<file path="src/rtl/logic_unit_pkg.sv">
// Shared opcode and state encodings for the bitwise logic unit arbiter.
package logic_unit_pkg;

    localparam logic [1:0] OP_AND = 2'b00;
    localparam logic [1:0] OP_OR  = 2'b01;
    localparam logic [1:0] OP_NOR = 2'b10;
    localparam logic [1:0] OP_XOR = 2'b11;

    typedef enum logic {
        ST_IDLE = 1'b0,
        ST_HOLD = 1'b1
    } state_e;

endpackage

</file>
<file path="src/rtl/bitwise_unit.sv">
// Combinational WIDTH-bit bitwise logic unit: AND, OR, NOR, XOR.
module bitwise_unit
    import logic_unit_pkg::*;
#(
    parameter int WIDTH = 4
) (
    input  logic [1:0]       op,
    input  logic [WIDTH-1:0] a,
    input  logic [WIDTH-1:0] b,
    output logic [WIDTH-1:0] y
);

    always_comb begin
        y = '0;
        case (op)
            OP_AND: y = a & b;
            OP_OR:  y = a | b;
            OP_NOR: y = ~(a | b);
            OP_XOR: y = a ^ b;
        endcase
    end

endmodule

</file>
<file path="src/rtl/logic_unit_arbiter.sv">
// Round-robin arbiter sharing one bitwise unit between two valid/ready requesters,
// with a registered, ID-tagged valid/ready result port.
module logic_unit_arbiter
    import logic_unit_pkg::*;
#(
    parameter int WIDTH = 4
) (
    input  logic             clk,
    input  logic             rst_n,
    input  logic             req0_valid,
    output logic             req0_ready,
    input  logic [1:0]       req0_op,
    input  logic [WIDTH-1:0] req0_a,
    input  logic [WIDTH-1:0] req0_b,
    input  logic             req1_valid,
    output logic             req1_ready,
    input  logic [1:0]       req1_op,
    input  logic [WIDTH-1:0] req1_a,
    input  logic [WIDTH-1:0] req1_b,
    output logic             res_valid,
    input  logic             res_ready,
    output logic [WIDTH-1:0] res_data,
    output logic             res_id,
    output logic             busy
);

    // Handshake: a transfer happens on any rising edge where valid && ready are
    // both high; ready is never a function of the payload (op/a/b).
    state_e           state_q;
    logic [WIDTH-1:0] res_data_q;
    logic             res_id_q;
    logic             last_grant_q;

    logic             can_accept;
    logic             accept;
    logic             grant_id;
    logic [1:0]       op_mux;
    logic [WIDTH-1:0] a_mux;
    logic [WIDTH-1:0] b_mux;
    logic [WIDTH-1:0] unit_y;

    assign can_accept = (state_q == ST_IDLE) || res_ready;

    // Under contention the requester that did not win last time is served;
    // rst_n gating keeps both readies low while reset is asserted.
    assign req0_ready = rst_n && can_accept && req0_valid && (!req1_valid || last_grant_q);
    assign req1_ready = rst_n && can_accept && req1_valid && (!req0_valid || !last_grant_q);

    assign accept   = req0_ready || req1_ready;
    assign grant_id = req1_ready;

    assign op_mux = grant_id ? req1_op : req0_op;
    assign a_mux  = grant_id ? req1_a  : req0_a;
    assign b_mux  = grant_id ? req1_b  : req0_b;

    bitwise_unit #(.WIDTH(WIDTH)) u_bitwise_unit (
        .op (op_mux),
        .a  (a_mux),
        .b  (b_mux),
        .y  (unit_y)
    );

    always_ff @(posedge clk or negedge rst_n) begin
        if (!rst_n) begin
            state_q      <= ST_IDLE;
            res_data_q   <= '0;
            res_id_q     <= 1'b0;
            last_grant_q <= 1'b1;
        end else begin
            case (state_q)
                ST_IDLE: begin
                    if (accept) begin
                        state_q      <= ST_HOLD;
                        res_data_q   <= unit_y;
                        res_id_q     <= grant_id;
                        last_grant_q <= grant_id;
                    end
                end
                ST_HOLD: begin
                    // A drain with a simultaneous accept reloads in place.
                    if (accept) begin
                        res_data_q   <= unit_y;
                        res_id_q     <= grant_id;
                        last_grant_q <= grant_id;
                    end else if (res_ready) begin
                        state_q <= ST_IDLE;
                    end
                end
                default: state_q <= ST_IDLE;
            endcase
        end
    end

    assign res_valid = (state_q == ST_HOLD);
    assign busy      = (state_q == ST_HOLD);
    assign res_data  = res_data_q;
    assign res_id    = res_id_q;

endmodule

</file>
<file path="config.mk">
export PLATFORM = ihp-sg13g2
export DESIGN_NAME = logic_unit_arbiter
export DESIGN_NICKNAME = d
export VERILOG_FILES = /design/src/rtl/logic_unit_pkg.sv /design/src/rtl/bitwise_unit.sv /design/src/rtl/logic_unit_arbiter.sv
export SDC_FILE = /design/constraint.sdc
export NUM_CORES = 1
export LEC_CHECK = 0
export ABC_AREA = 1
export ABC_CLOCK_PERIOD_IN_PS = 1800
export BUFFER_PORTS_ARGS = -buffer_cell sg13g2_buf_2
export CAP_MARGIN = 30
export CORE_ASPECT_RATIO = 1.1
export CORE_UTILIZATION = 30
export DETAILED_ROUTE_END_ITERATION = 10
export PLACE_DENSITY = 0.64
export SYNTH_ARGS = -nofsm -noshare
export SYNTH_HDL_FRONTEND = slang
export SYNTH_SLANG_ARGS = --single-unit
</file>
<file path="constraint.sdc">
create_clock -name clk -period 1.8 [get_ports clk]
set_input_delay 0 -clock clk [delete_from_list [all_inputs] [get_ports clk]]
set_output_delay 0 -clock clk [all_outputs]
set_load 0.005 [all_outputs]
</file>
==> impl_results.md, run 1 <==
- Status: finished, final reports clean
- Site Rows: 18
- Worst clock skew: slightly below 4 ps
- Worst-path clk slew: 50 ps
- Final layout net count: 178
- Clock power share: 11.5%
- Synth unique cells: 15
- Synth area leaders: dfrbpq_1 25%, nand2_1 20%, nand3_1 12%, nand2_2 11%, nand2b_2 8.4%
- Int Power: 0.000431 W
- Critical R2R Launch: last_grant_q$_DFFE_PN1P_
- Sw Ratio: between 20% and 30%
- Post-synthesis register bit count: 7
- Routed wire length: approximately 3100 um
- Number of global-route vias before repair: approximately 820
- Util after Layout: approximately two fifths
- Floorplan Core Area: 0.00438 sq mm
- Commonest non-fill, non-tap cell in the layout: nand2_1
- GRT Total Usage: under 10%
- DRC viols: 0
- Initial core utilization: between 30% and 40%
- Hpwl dp: 2700 um
- H-tree lvl count: 1
- Critical path's top delay family: simple AND/OR/NAND/NOR gates
- Main synth FF type: dfrbpq_1
- Die area: about 0.011 sq mm
- R2r setup slk: about 540 ps
- Post-Syn Instances: approximately 110
- CTS tree: built
- Wire per inst: around 20 um
- Pwr per Cell Area: ~360 mW/mm^2
- Slew HR: roughly nine tenths
- R2r worst-path depth: 11
- CTS resizes: 0
- Routability cong.: 0.521
- # IOs: 34
- Hold Crit Endpoint: busy$_DFF_PN0_
- Mean Syn Cell Area: between 10 and 15 sq um
- Critical Path AT: 1290 ps
- CP peak stage delay: roughly 230 ps
- Startpoint types: flop
- DR iter-0 viols: 45
- Tmin final: 1260 ps
- Worst path bufs/invs: 2
- Pins over their fanout limit: 0
- Sink Count: 7
- Final setup viols: 0
- Share of cells above drive strength 1: around 42%
- Slew @ Worst Pin: approximately 270 ps
- Largest net degree at the start of global routing: 9
- Max-Cap Viols: 0
- Layout area overhead: 21.5%
- Post-CTS setup buffer count: 0
- Synth area leader: dfrbpq_1
- Reg power frac: 50.0%
- Clock Tree Buf Depth: 2
- First-pass GRT wire length: slightly below 5000 um
- Syn nets: ~140
- Hold Path Class: in2reg
- Hold Crit Start: res_ready
- Die width: 99.7 um
- Mapped cell area: 0.00138 sq mm
- Layout fillers: between 300 and 400
- Post-DRT Antenna Nets: 0
- Global route overflow: 0
- Setup TNS Final: 0 ps
- 1st-pass router iterations: 4
- Top fanout value on the critical path: 8
- YS warnings: 1
- Seq/Total Area, Yosys: 24.8%
- CTS root buf: buf_2
- RR Endpoint: res_data[0]$_DFFE_PN0P_
- # hold bufs at CTS: 0
- Clock latency on the worst-skew pair: approximately 150 ps
- I/O Buffers: 33
- Cells along the critical path: nand2_1, nand2_2, nand2_2, buf_1, buf_1, nand2_1, nand2_1, nand2_1, nand3_1, nand3_1, nand2_1
- Die Height: ~110 um
- Via/cell ratio: 5.27
- Required time worst endpoint: about 1800 ps
- Fmax: slightly below 800 MHz
- Peak supply drop: 0.00170 V
- Tap cells: 0
- Slowest stage cell, crit path: buf_1
- Leak: 174 nW
- Via Count: approximately 800
- Comb power frac: a little under 40%
- # diodes: 0
- Period utilisation layout: a little over two thirds
- Top cell type's share of synthesized area: between 20% and 30%
- Antenna violations before repair: 0
- Unrepaired setup endpoints after global routing: no
- Net Sw Power: 0.000178 W
- Crit end category: flop
- Most frequent cells in the layout: 39 x nand2_1, 36 x buf_2, 19 x nand3_1, 14 x nand2_2, 9 x nand3b_1
- Hold Fails Final Rpt: 0
- Setup CP Type: reg2reg
- Most frequent CP cell: nand2_1
- WHS Path Cells: 3
- Slew Viols, Final: 0
- Total CTS buffers: 3
## through the flow
step | hold WS [ps] | total power, W | std cells | setup WS, ps | cell area [sq um]
global route | 58.1 | 0.000654 | 152 | 401 | 1680
detailed placement | 227 | 0.000546 | 148 | 558 | 1650
global placement | 226 | 0.000539 | 148 | 622 | 1650
floorplan | 83.9 | 0.000463 | 113 | 801 | 1380
CTS | 60.6 | 0.000617 | 152 | 531 | 1680
finish | 64.7 | 0.000610 | 152 | 540 | 1680
## state kept, by name, summed over array words and instances (netlist names)
register	flops
res_id	1
last_grant_q	1
busy	1
res_data	4
## Yosys cell counts (2+ instances only)
library cell	number
nand3_1	19
inv_4	2
inv_1	2
nand2b_2	8
nand2_2	14
nand2_1	39
inv_2	3
dfrbpq_1	7
buf_8	3
nand3b_1	9
a21o_1	3
## layer usage
metal | global-route usage, % | up-vias | share of wire (%) | wire length [um]
Metal5 | 0 | - | 0 | 0
Metal4 | 0 | 0 | 1.1 | 34
Metal1 | - | 445 | - | -
Metal3 | 5.95 | 17 | 42 | 1290
Metal2 | 12.1 | 339 | 57 | 1760
## cell type report
cell class	instances	area, sq um	area share [%]
inverter	7	54.4	3.24
clock inverter	1	5.44	0.324
multi-input combinational	95	907	54.0
clock buffer	3	27.2	1.62
sequential	7	343	20.4
timing repair buffer	39	343	20.4
## logic make-up (layout without fill, tap and decap cells)
group                  count (synthesis)  count (layout)  synth area share, %
AOI/OAI and AO/OA                      4               4                 3.81
and+or+nand+nor                       91              91                 61.8
buffers and inverters                 11              50                 9.58
DFF                                    7               7                 24.8
## worst min-delay path: cells and delay by family
kind	cells	cell delay [ps]
buf+inv	2	100
compound gates	1	90
## power by group through the flow
stage          registers [W]  logic [W]  clock network (W)
2_1_floorplan       0.000306   0.000157                  0
3_3_place_gp        0.000307   0.000232                  0
3_5_place_dp        0.000309   0.000237                  0
4_1_cts             0.000307   0.000238          0.0000724
5_1_grt             0.000311   0.000265          0.0000786
6_report            0.000305   0.000235          0.0000699
## worst max path at each step
stage                                        start                       to  slack [ps]  cells past startpoint
after floorplan                     busy$_DFF_PN0_  res_data[1]$_DFFE_PN0P_         800                      9
after global placement              busy$_DFF_PN0_  res_data[0]$_DFFE_PN0P_         620                     10
after detailed placement            busy$_DFF_PN0_  res_data[0]$_DFFE_PN0P_         560                     10
after CTS                           busy$_DFF_PN0_  res_data[0]$_DFFE_PN0P_         530                     10
after global routing      last_grant_q$_DFFE_PN1P_  res_data[0]$_DFFE_PN0P_         400                     11
final                     last_grant_q$_DFFE_PN1P_  res_data[0]$_DFFE_PN0P_         540                     11
(Power assumes the default switching activity.)
==> run 2: changes to the inputs <==
--- a/config.mk
+++ b/config.mk
@@ -5,14 +5,14 @@
 export SDC_FILE = /design/constraint.sdc
 export NUM_CORES = 1
 export LEC_CHECK = 0
-export ABC_AREA = 1
-export ABC_CLOCK_PERIOD_IN_PS = 1800
+export ABC_AREA = 0
+export ABC_CLOCK_PERIOD_IN_PS = 1200
 export BUFFER_PORTS_ARGS = -buffer_cell sg13g2_buf_2
 export CAP_MARGIN = 30
-export CORE_ASPECT_RATIO = 1.1
-export CORE_UTILIZATION = 30
+export CORE_AREA = 18 18 81 84
 export DETAILED_ROUTE_END_ITERATION = 10
-export PLACE_DENSITY = 0.64
+export DIE_AREA = 0 0 99 102
+export PLACE_DENSITY = 0.6
 export SYNTH_ARGS = -nofsm -noshare
 export SYNTH_HDL_FRONTEND = slang
 export SYNTH_SLANG_ARGS = --single-unit
==> constraint.sdc (replaced) <==
create_clock -name clk -period 1.2 [get_ports clk]
set_input_delay 0 -clock clk [delete_from_list [all_inputs] [get_ports clk]]
set_output_delay 0 -clock clk [all_outputs]
set_load 0.005 [all_outputs]
==> impl_results.md, run 2 <==
- Mapped cell area: 973 sq um
- Most frequent cells in the layout: 36 x buf_2, 13 x o21ai_1, 10 x a21oi_1, 7 x inv_1, 7 x dfrbpq_1
- Critical R2R Launch: last_grant_q$_DFFE_PN1P_
- DR iter-0 viols: 31
- Wire per inst: about 23 um
- Floorplan Core Area: 0.00401 sq mm
- Dpl cells: ~110
- Most common cell in the netlist: o21ai_1
- GR Layer Usage Metal4: less than 1%
- Slew Viols, Final: 0
- Mean Syn Cell Area: 13.1 sq um
- Main synth FF type: dfrbpq_1
- Critical Path AT: 990 ps
- Seq/Total Area, Yosys: a little over a third
- Clock latency on the worst-skew pair: 160 ps
- Number of flip-flops in the largest register: 4
- Tmin final: roughly 970 ps
- Fmax: roughly 1000 MHz
- CTS tree: built
- Final non-filler cell total: ~120
- Status: finished, final reports clean
- CTS resizes: 0
- Leak: around 170 nW
- Die width: between 90 and 100 um
- H-tree lvl count: 1
- GR Layer Usage Metal2: a little under a tenth
- First-pass GRT wire length: 3980 um
- Synth area leader: dfrbpq_1
- Required time worst endpoint: 1220 ps
- Setup CP Type: reg2reg
- Period utilisation layout: 80.7%
- Slew HR: 88.5%
- Final layout net count: between 100 and 150
- Startpoint types: flop
- Hold Fails Final Rpt: 0
- Routed wire length: 2590 um
- Via/cell ratio: between 5 and 6
- Post-synthesis register bit count: 7
- Global route overflow: 0
- Share of cells above drive strength 1: 33.9%
- Die Height: 102 um
- Total CTS buffers: 3
- Tap cells: 0
- 1st-pass router iterations: 4
- Top cell type's share of synthesized area: about a third
- RR Endpoint: res_data[0]$_DFFE_PN0P_
- Placed Instance Area: roughly 0.0013 sq mm
- Pwr per Cell Area: around 560 mW/mm^2
- Peak supply drop: around 0.0012 V
- Slew @ Worst Pin: roughly 290 ps
- YS warnings: 1
- Top Usage Layer GRT: Metal2
- # diodes: 0
- Antenna violations before repair: 0
- Top fanout value on the critical path: 8
- Final setup viols: 0
- GRT Total Usage: ~3.6%
- Synth unique cells: 21
- Sink Count: 7
- Post-synth top cells: 13 x o21ai_1, 10 x a21oi_1, 7 x dfrbpq_1, 6 x inv_1, 6 x nor2_1
- Via Count: 639
- Post-CTS setup buffer count: 0
- I/O Buffers: 33
- Post-DRT Antenna Nets: 0
- # hold bufs at CTS: 0
- Worst-path clk slew: approximately 50 ps
- DRC viols: 0
- Routability cong.: 0.525
- Largest net degree at the start of global routing: 9
- Synth area leaders: dfrbpq_1 35%, o21ai_1 12%, a21oi_1 9.3%, a221oi_1 7.5%, nor2_1 4.5%
- CTS root buf: buf_2
- Setup TNS Final: 0 ps
- # IOs: 34
- Commonest non-fill, non-tap cell in the layout: buf_2
- Max-Cap Viols: 0
- Die area: approximately 0.010 sq mm
- Syn nets: 99
- R2r setup slk: between 200 and 250 ps
- Hpwl dp: between 2000 and 2500 um
- Layout area overhead: 37.1%
- Post-Layout Inst Area: roughly 0.0013 sq mm
- Pins over their fanout limit: 0
- Clock Tree Buf Depth: 2
- Hold Path Class: in2async
- Post-Syn Instances: 74
- Initial core utilization: about 24%
- Crit end category: flop
- R2r worst-path depth: 6
- Worst clock skew: approximately 5.7 ps
- Unrepaired setup endpoints after global routing: no
- Number of global-route vias before repair: around 660
- Metal3 layer usage reported by global route: under 10%
- Site Rows: 17
-- run 2: cell count changes in the layout (fill, tap and decap cells not counted), moves of 3 or more --
cell      change
nand2_1      -37
nand3_1      -17
nand2_2      -14
o21ai_1      +13
a21oi_1      +10
nand3b_1      -9
nand2b_2      -7
a221oi_1      +5
nor2_1        +5
inv_1         +4
nor3_1        +3
-- run 2: worst max-delay path: stages (launching register included) --
cell and delay (ps):
dfrbpq_1 200, nand2b_1 80, nand4_1 180, inv_2 120
buf_1 120, nor3_1 50, a221oi_1 80
-- run 2: kinds of logic (layout without fill, tap and decap cells) --
kind of cell,after synthesis,in the layout,synth area share (%)
AO/OA/AOI/OAI,31,31,32.6
XOR/XNOR,2,2,2.99
buffers and inverters,9,50,5.97
flip-flops,7,7,35.3
AND/OR/NAND/NOR,25,25,23.1
-- run 2: final cells by class --
| class | count | area [sq um] |
|---|---|---|
| clock inverter | 1 | 5.44 |
| inverter | 8 | 50.8 |
| clock buffer | 3 | 27.2 |
| timing repair buffer | 38 | 336 |
| fill | 284 | 2680 |
| multi-input combinational | 58 | 572 |
| sequential | 7 | 343 |
-- run 2: per-stage QoR --
stage	utilization, %	setup slack (ps)	power, W	hold WS, ps
after floorplan	-	391	0.000516	97.0
after global placement	32.4	301	0.000633	217
after detailed placement	32.4	271	0.000640	216
after CTS	33.3	242	0.000749	52.0
after global routing	33.3	134	0.000791	41.7
final	33.3	231	0.000741	52.9
-- run 2: worst max path at each step --
stage / cells after the start / startpoint / slack [ps] / to
final: 6 / last_grant_q$_DFFE_PN1P_ / 230 / res_data[0]$_DFFE_PN0P_
after global routing: 6 / last_grant_q$_DFFE_PN1P_ / 130 / res_data[0]$_DFFE_PN0P_
after CTS: 6 / last_grant_q$_DFFE_PN1P_ / 240 / res_data[0]$_DFFE_PN0P_
after detailed placement: 6 / last_grant_q$_DFFE_PN1P_ / 270 / res_data[0]$_DFFE_PN0P_
after global placement: 6 / last_grant_q$_DFFE_PN1P_ / 300 / res_data[0]$_DFFE_PN0P_
after floorplan: 5 / busy$_DFF_PN0_ / 390 / res_data[1]$_DFFE_PN0P_
-- run 2: layer usage --
layer	wire [um]	vias to the layer above	part of all wire (%)
Metal1	-	357	-
Metal2	1350	272	52
Metal3	1200	10	46
Metal4	38	0	1.5
Metal5	0	-	0
-- run 2: report_power, final --
part	internal (W)	switching [W]
combinational	0.000109	0.0000961
clock	0.0000519	0.0000566
sequential	0.000402	0.0000242
total	0.000564	0.000177
==> run 3: changes to the inputs <==
--- a/config.mk
+++ b/config.mk
@@ -5,14 +5,14 @@
 export SDC_FILE = /design/constraint.sdc
 export NUM_CORES = 1
 export LEC_CHECK = 0
-export ABC_AREA = 0
-export ABC_CLOCK_PERIOD_IN_PS = 1200
+export ABC_AREA = 1
+export ABC_CLOCK_PERIOD_IN_PS = 930
 export BUFFER_PORTS_ARGS = -buffer_cell sg13g2_buf_2
 export CAP_MARGIN = 30
-export CORE_AREA = 18 18 81 84
+export CORE_ASPECT_RATIO = 1.1
+export CORE_UTILIZATION = 30
 export DETAILED_ROUTE_END_ITERATION = 10
-export DIE_AREA = 0 0 99 102
-export PLACE_DENSITY = 0.6
+export PLACE_DENSITY = 0.64
 export SYNTH_ARGS = -nofsm -noshare
 export SYNTH_HDL_FRONTEND = slang
 export SYNTH_SLANG_ARGS = --single-unit
==> constraint.sdc (replaced) <==
create_clock -name clk -period 0.93 [get_ports clk]
set_input_delay 0 -clock clk [delete_from_list [all_inputs] [get_ports clk]]
set_output_delay 0 -clock clk [all_outputs]
set_load 0.005 [all_outputs]
==> impl_results.md, run 3 (synthesized netlist as in run 1, its figures left out) <==
- Status: finished with violations
- Failing checks: negative setup slack
- Reg power frac: a little over two fifths
- Most frequent CP cell: nand2_2
- Slowest stage cell, crit path: dfrbpq_2
- Antenna violations before repair: 0
- Top fanout value on the critical path: 5
- Unrepaired setup endpoints after global routing: yes
- Critical R2R Launch: busy$_DFF_PN0_
- Pins over their fanout limit: 0
- FF+latch area: roughly 350 sq um
- Share of cells above drive strength 1: 54.4%
- Startpoint types: flop
- Crit end category: flop
- Critical Path AT: 1080 ps
- Number of flip-flops in the largest register: 4
- Die width: 99.7 um
- Peak supply drop: about 0.0027 V
- CP peak stage delay: between 150 and 200 ps
- Clock power share: around a tenth
- 1st-pass router iterations: 4
- Max-Cap Viols: 0
- Commonest non-fill, non-tap cell in the layout: buf_2
- CTS root buf: buf_2
- Initial core utilization: about a third
- Total CTS buffers: 3
- Dpl cells: between 150 and 200
- Comb power frac: 47.0%
- Net Sw Power: roughly 0.00039 W
- First-pass GRT wire length: 5460 um
- DR iter-0 viols: just over 70
- Hpwl dp: 2720 um
- Required time worst endpoint: slightly below 1000 ps
- Final layout net count: around 200
- Fin Hold WS: around 69 ps
- Fmax: about 960 MHz
- Clock Tree Buf Depth: 2
- Tmin final: approximately 1000 ps
- Hold Fails Final Rpt: 0
- H-tree lvl count: 1
- Cells along the critical path: a21oi_2, nand2_2, buf_4, nand2_2, nand2_2, buf_2, nand2_1, nand3_1, nand3_1, nand2_1
- Post-DRT Antenna Nets: 0
- Routability cong.: 0.494
- Critical Path Start: busy$_DFF_PN0_
- Via Count: roughly 880
- Layout area overhead: 49.5%
- Worst-path clk slew: 50 ps
- Most frequent cells in the layout: 38 x buf_2, 27 x nand2_1, 26 x nand2_2, 19 x nand3_1
- Slew @ Worst Pin: 200 ps
- Sw Ratio: ~29%
- Multi-input logic area: about 950 sq um
- GRT Total Usage: 4.65%
- Sink Count: 7
- Leak: approximately 160 nW
- Util after Layout: between 40 and 50%
- Pwr per Cell Area: 665 mW/mm^2
- Number of global-route vias before repair: about 950
- Hold Path Class: in2reg
- Slew HR: between 90% and 100%
- Setup slack after layout: -112 ps
- Routed wire length: ~3400 um
- Hold Crit Start: res_ready
- Period utilisation layout: 112%
- I/O Buffers: 33
- # hold bufs at CTS: 0
- Slew Viols, Final: 0
- # diodes: 0
- Floorplan Core Area: about 0.0044 sq mm
- Final non-filler cell total: ~170
- Clock latency on the worst-skew pair: roughly 150 ps
- Setup CP Type: reg2reg
- DRC viols: 0
- Site Rows: 18
- Largest net degree at the start of global routing: 9
- Layout fillers: between 200 and 300
- Worst clock skew: between 5 and 6 ps
- Final setup viols: 4
- Die area: approximately 0.011 sq mm
- Via/cell ratio: around 5.1
- CTS tree: built
- # IOs: 34
- Die Height: about 110 um
- Int Power: 0.000979 W
- Wire per inst: around 20 um
- Global route overflow: 0
- Tap cells: 0
[run 3: cell types whose count changed in the layout (fill, tap and decap cells not counted), sizes merged, moves of 9 or more]
cell	change
a21oi	-9
buf	+20
nand2	+51
nand3	+17
nand3b	+9
o21ai	-13
[run 3: cell type report]
type,count,share of cell area [%]
repair buffers,58,32.5
flip-flops and latches,7,16.8
clock buffers,3,1.32
clock inverters,1,0.263
multi-input cells,95,46.2
inverters,7,2.99
[run 3: repair_timing]
item / 4_1_cts / 5_1_grt
setup buffers: 5 / 6
resized for setup: 13 / 18
gates cloned: 0 / 0
setup endpoints to repair: 4 / 9
endpoints found under the hold margin: 0 / 0
pin swaps: 14 / 13
[run 3: metrics by stage]
| stage | instance area (sq um) | worst slack (ps) | setup TNS (ps) | total power [W] |
|---|---|---|---|---|
| global placement | 1780 | -60.5 | -196 | 0.00111 |
| global route | 2070 | -189 | -816 | 0.00146 |
| detailed placement | 1780 | -106 | -356 | 0.00112 |
| finish | 2070 | -112 | -397 | 0.00137 |
| floorplan | 1380 | -48.4 | -178 | 0.000898 |
| CTS | 1920 | -71.8 | -288 | 0.00131 |
[run 3: worst paths after layout]
path                       slack (ps)                       to  cells past startpoint
setup reg to reg                 -110  res_data[2]$_DFFE_PN0P_                     10
hold / removal                     70           busy$_DFF_PN0_                      3
max in group asynchronous         660  res_data[1]$_DFFE_PN0P_                      2
hold reg to reg                   290  res_data[2]$_DFFE_PN0P_                      2
min in group asynchronous         250           busy$_DFF_PN0_                      2
setup / recovery                 -110  res_data[2]$_DFFE_PN0P_                     10
[run 3: power groups by stage]
stage / clock [W] / sequential (W) / combinational (W)
6_report: 0.000138 / 0.000590 / 0.000645
5_1_grt: 0.000152 / 0.000600 / 0.000713
4_1_cts: 0.000140 / 0.000590 / 0.000576
3_5_place_dp: 0 / 0.000594 / 0.000525
3_3_place_gp: 0 / 0.000593 / 0.000515
2_1_floorplan: 0 / 0.000595 / 0.000303
[run 3: per-layer routing]
layer   GRT usage [%]  vias up  routed length [um]
Metal5              0        -                   0
Metal4              0        0                   6
Metal3           6.88        4                1380
Metal2           12.4      384                1970
Metal1              -      487                   -
[run 3: worst max-delay path, delay by kind of cell (launching register included)]
family / cells / cell delay [ps]
compound gates: 1 / 110
flops: 1 / 190
buf+inv: 2 / 190
simple gates: 7 / 410
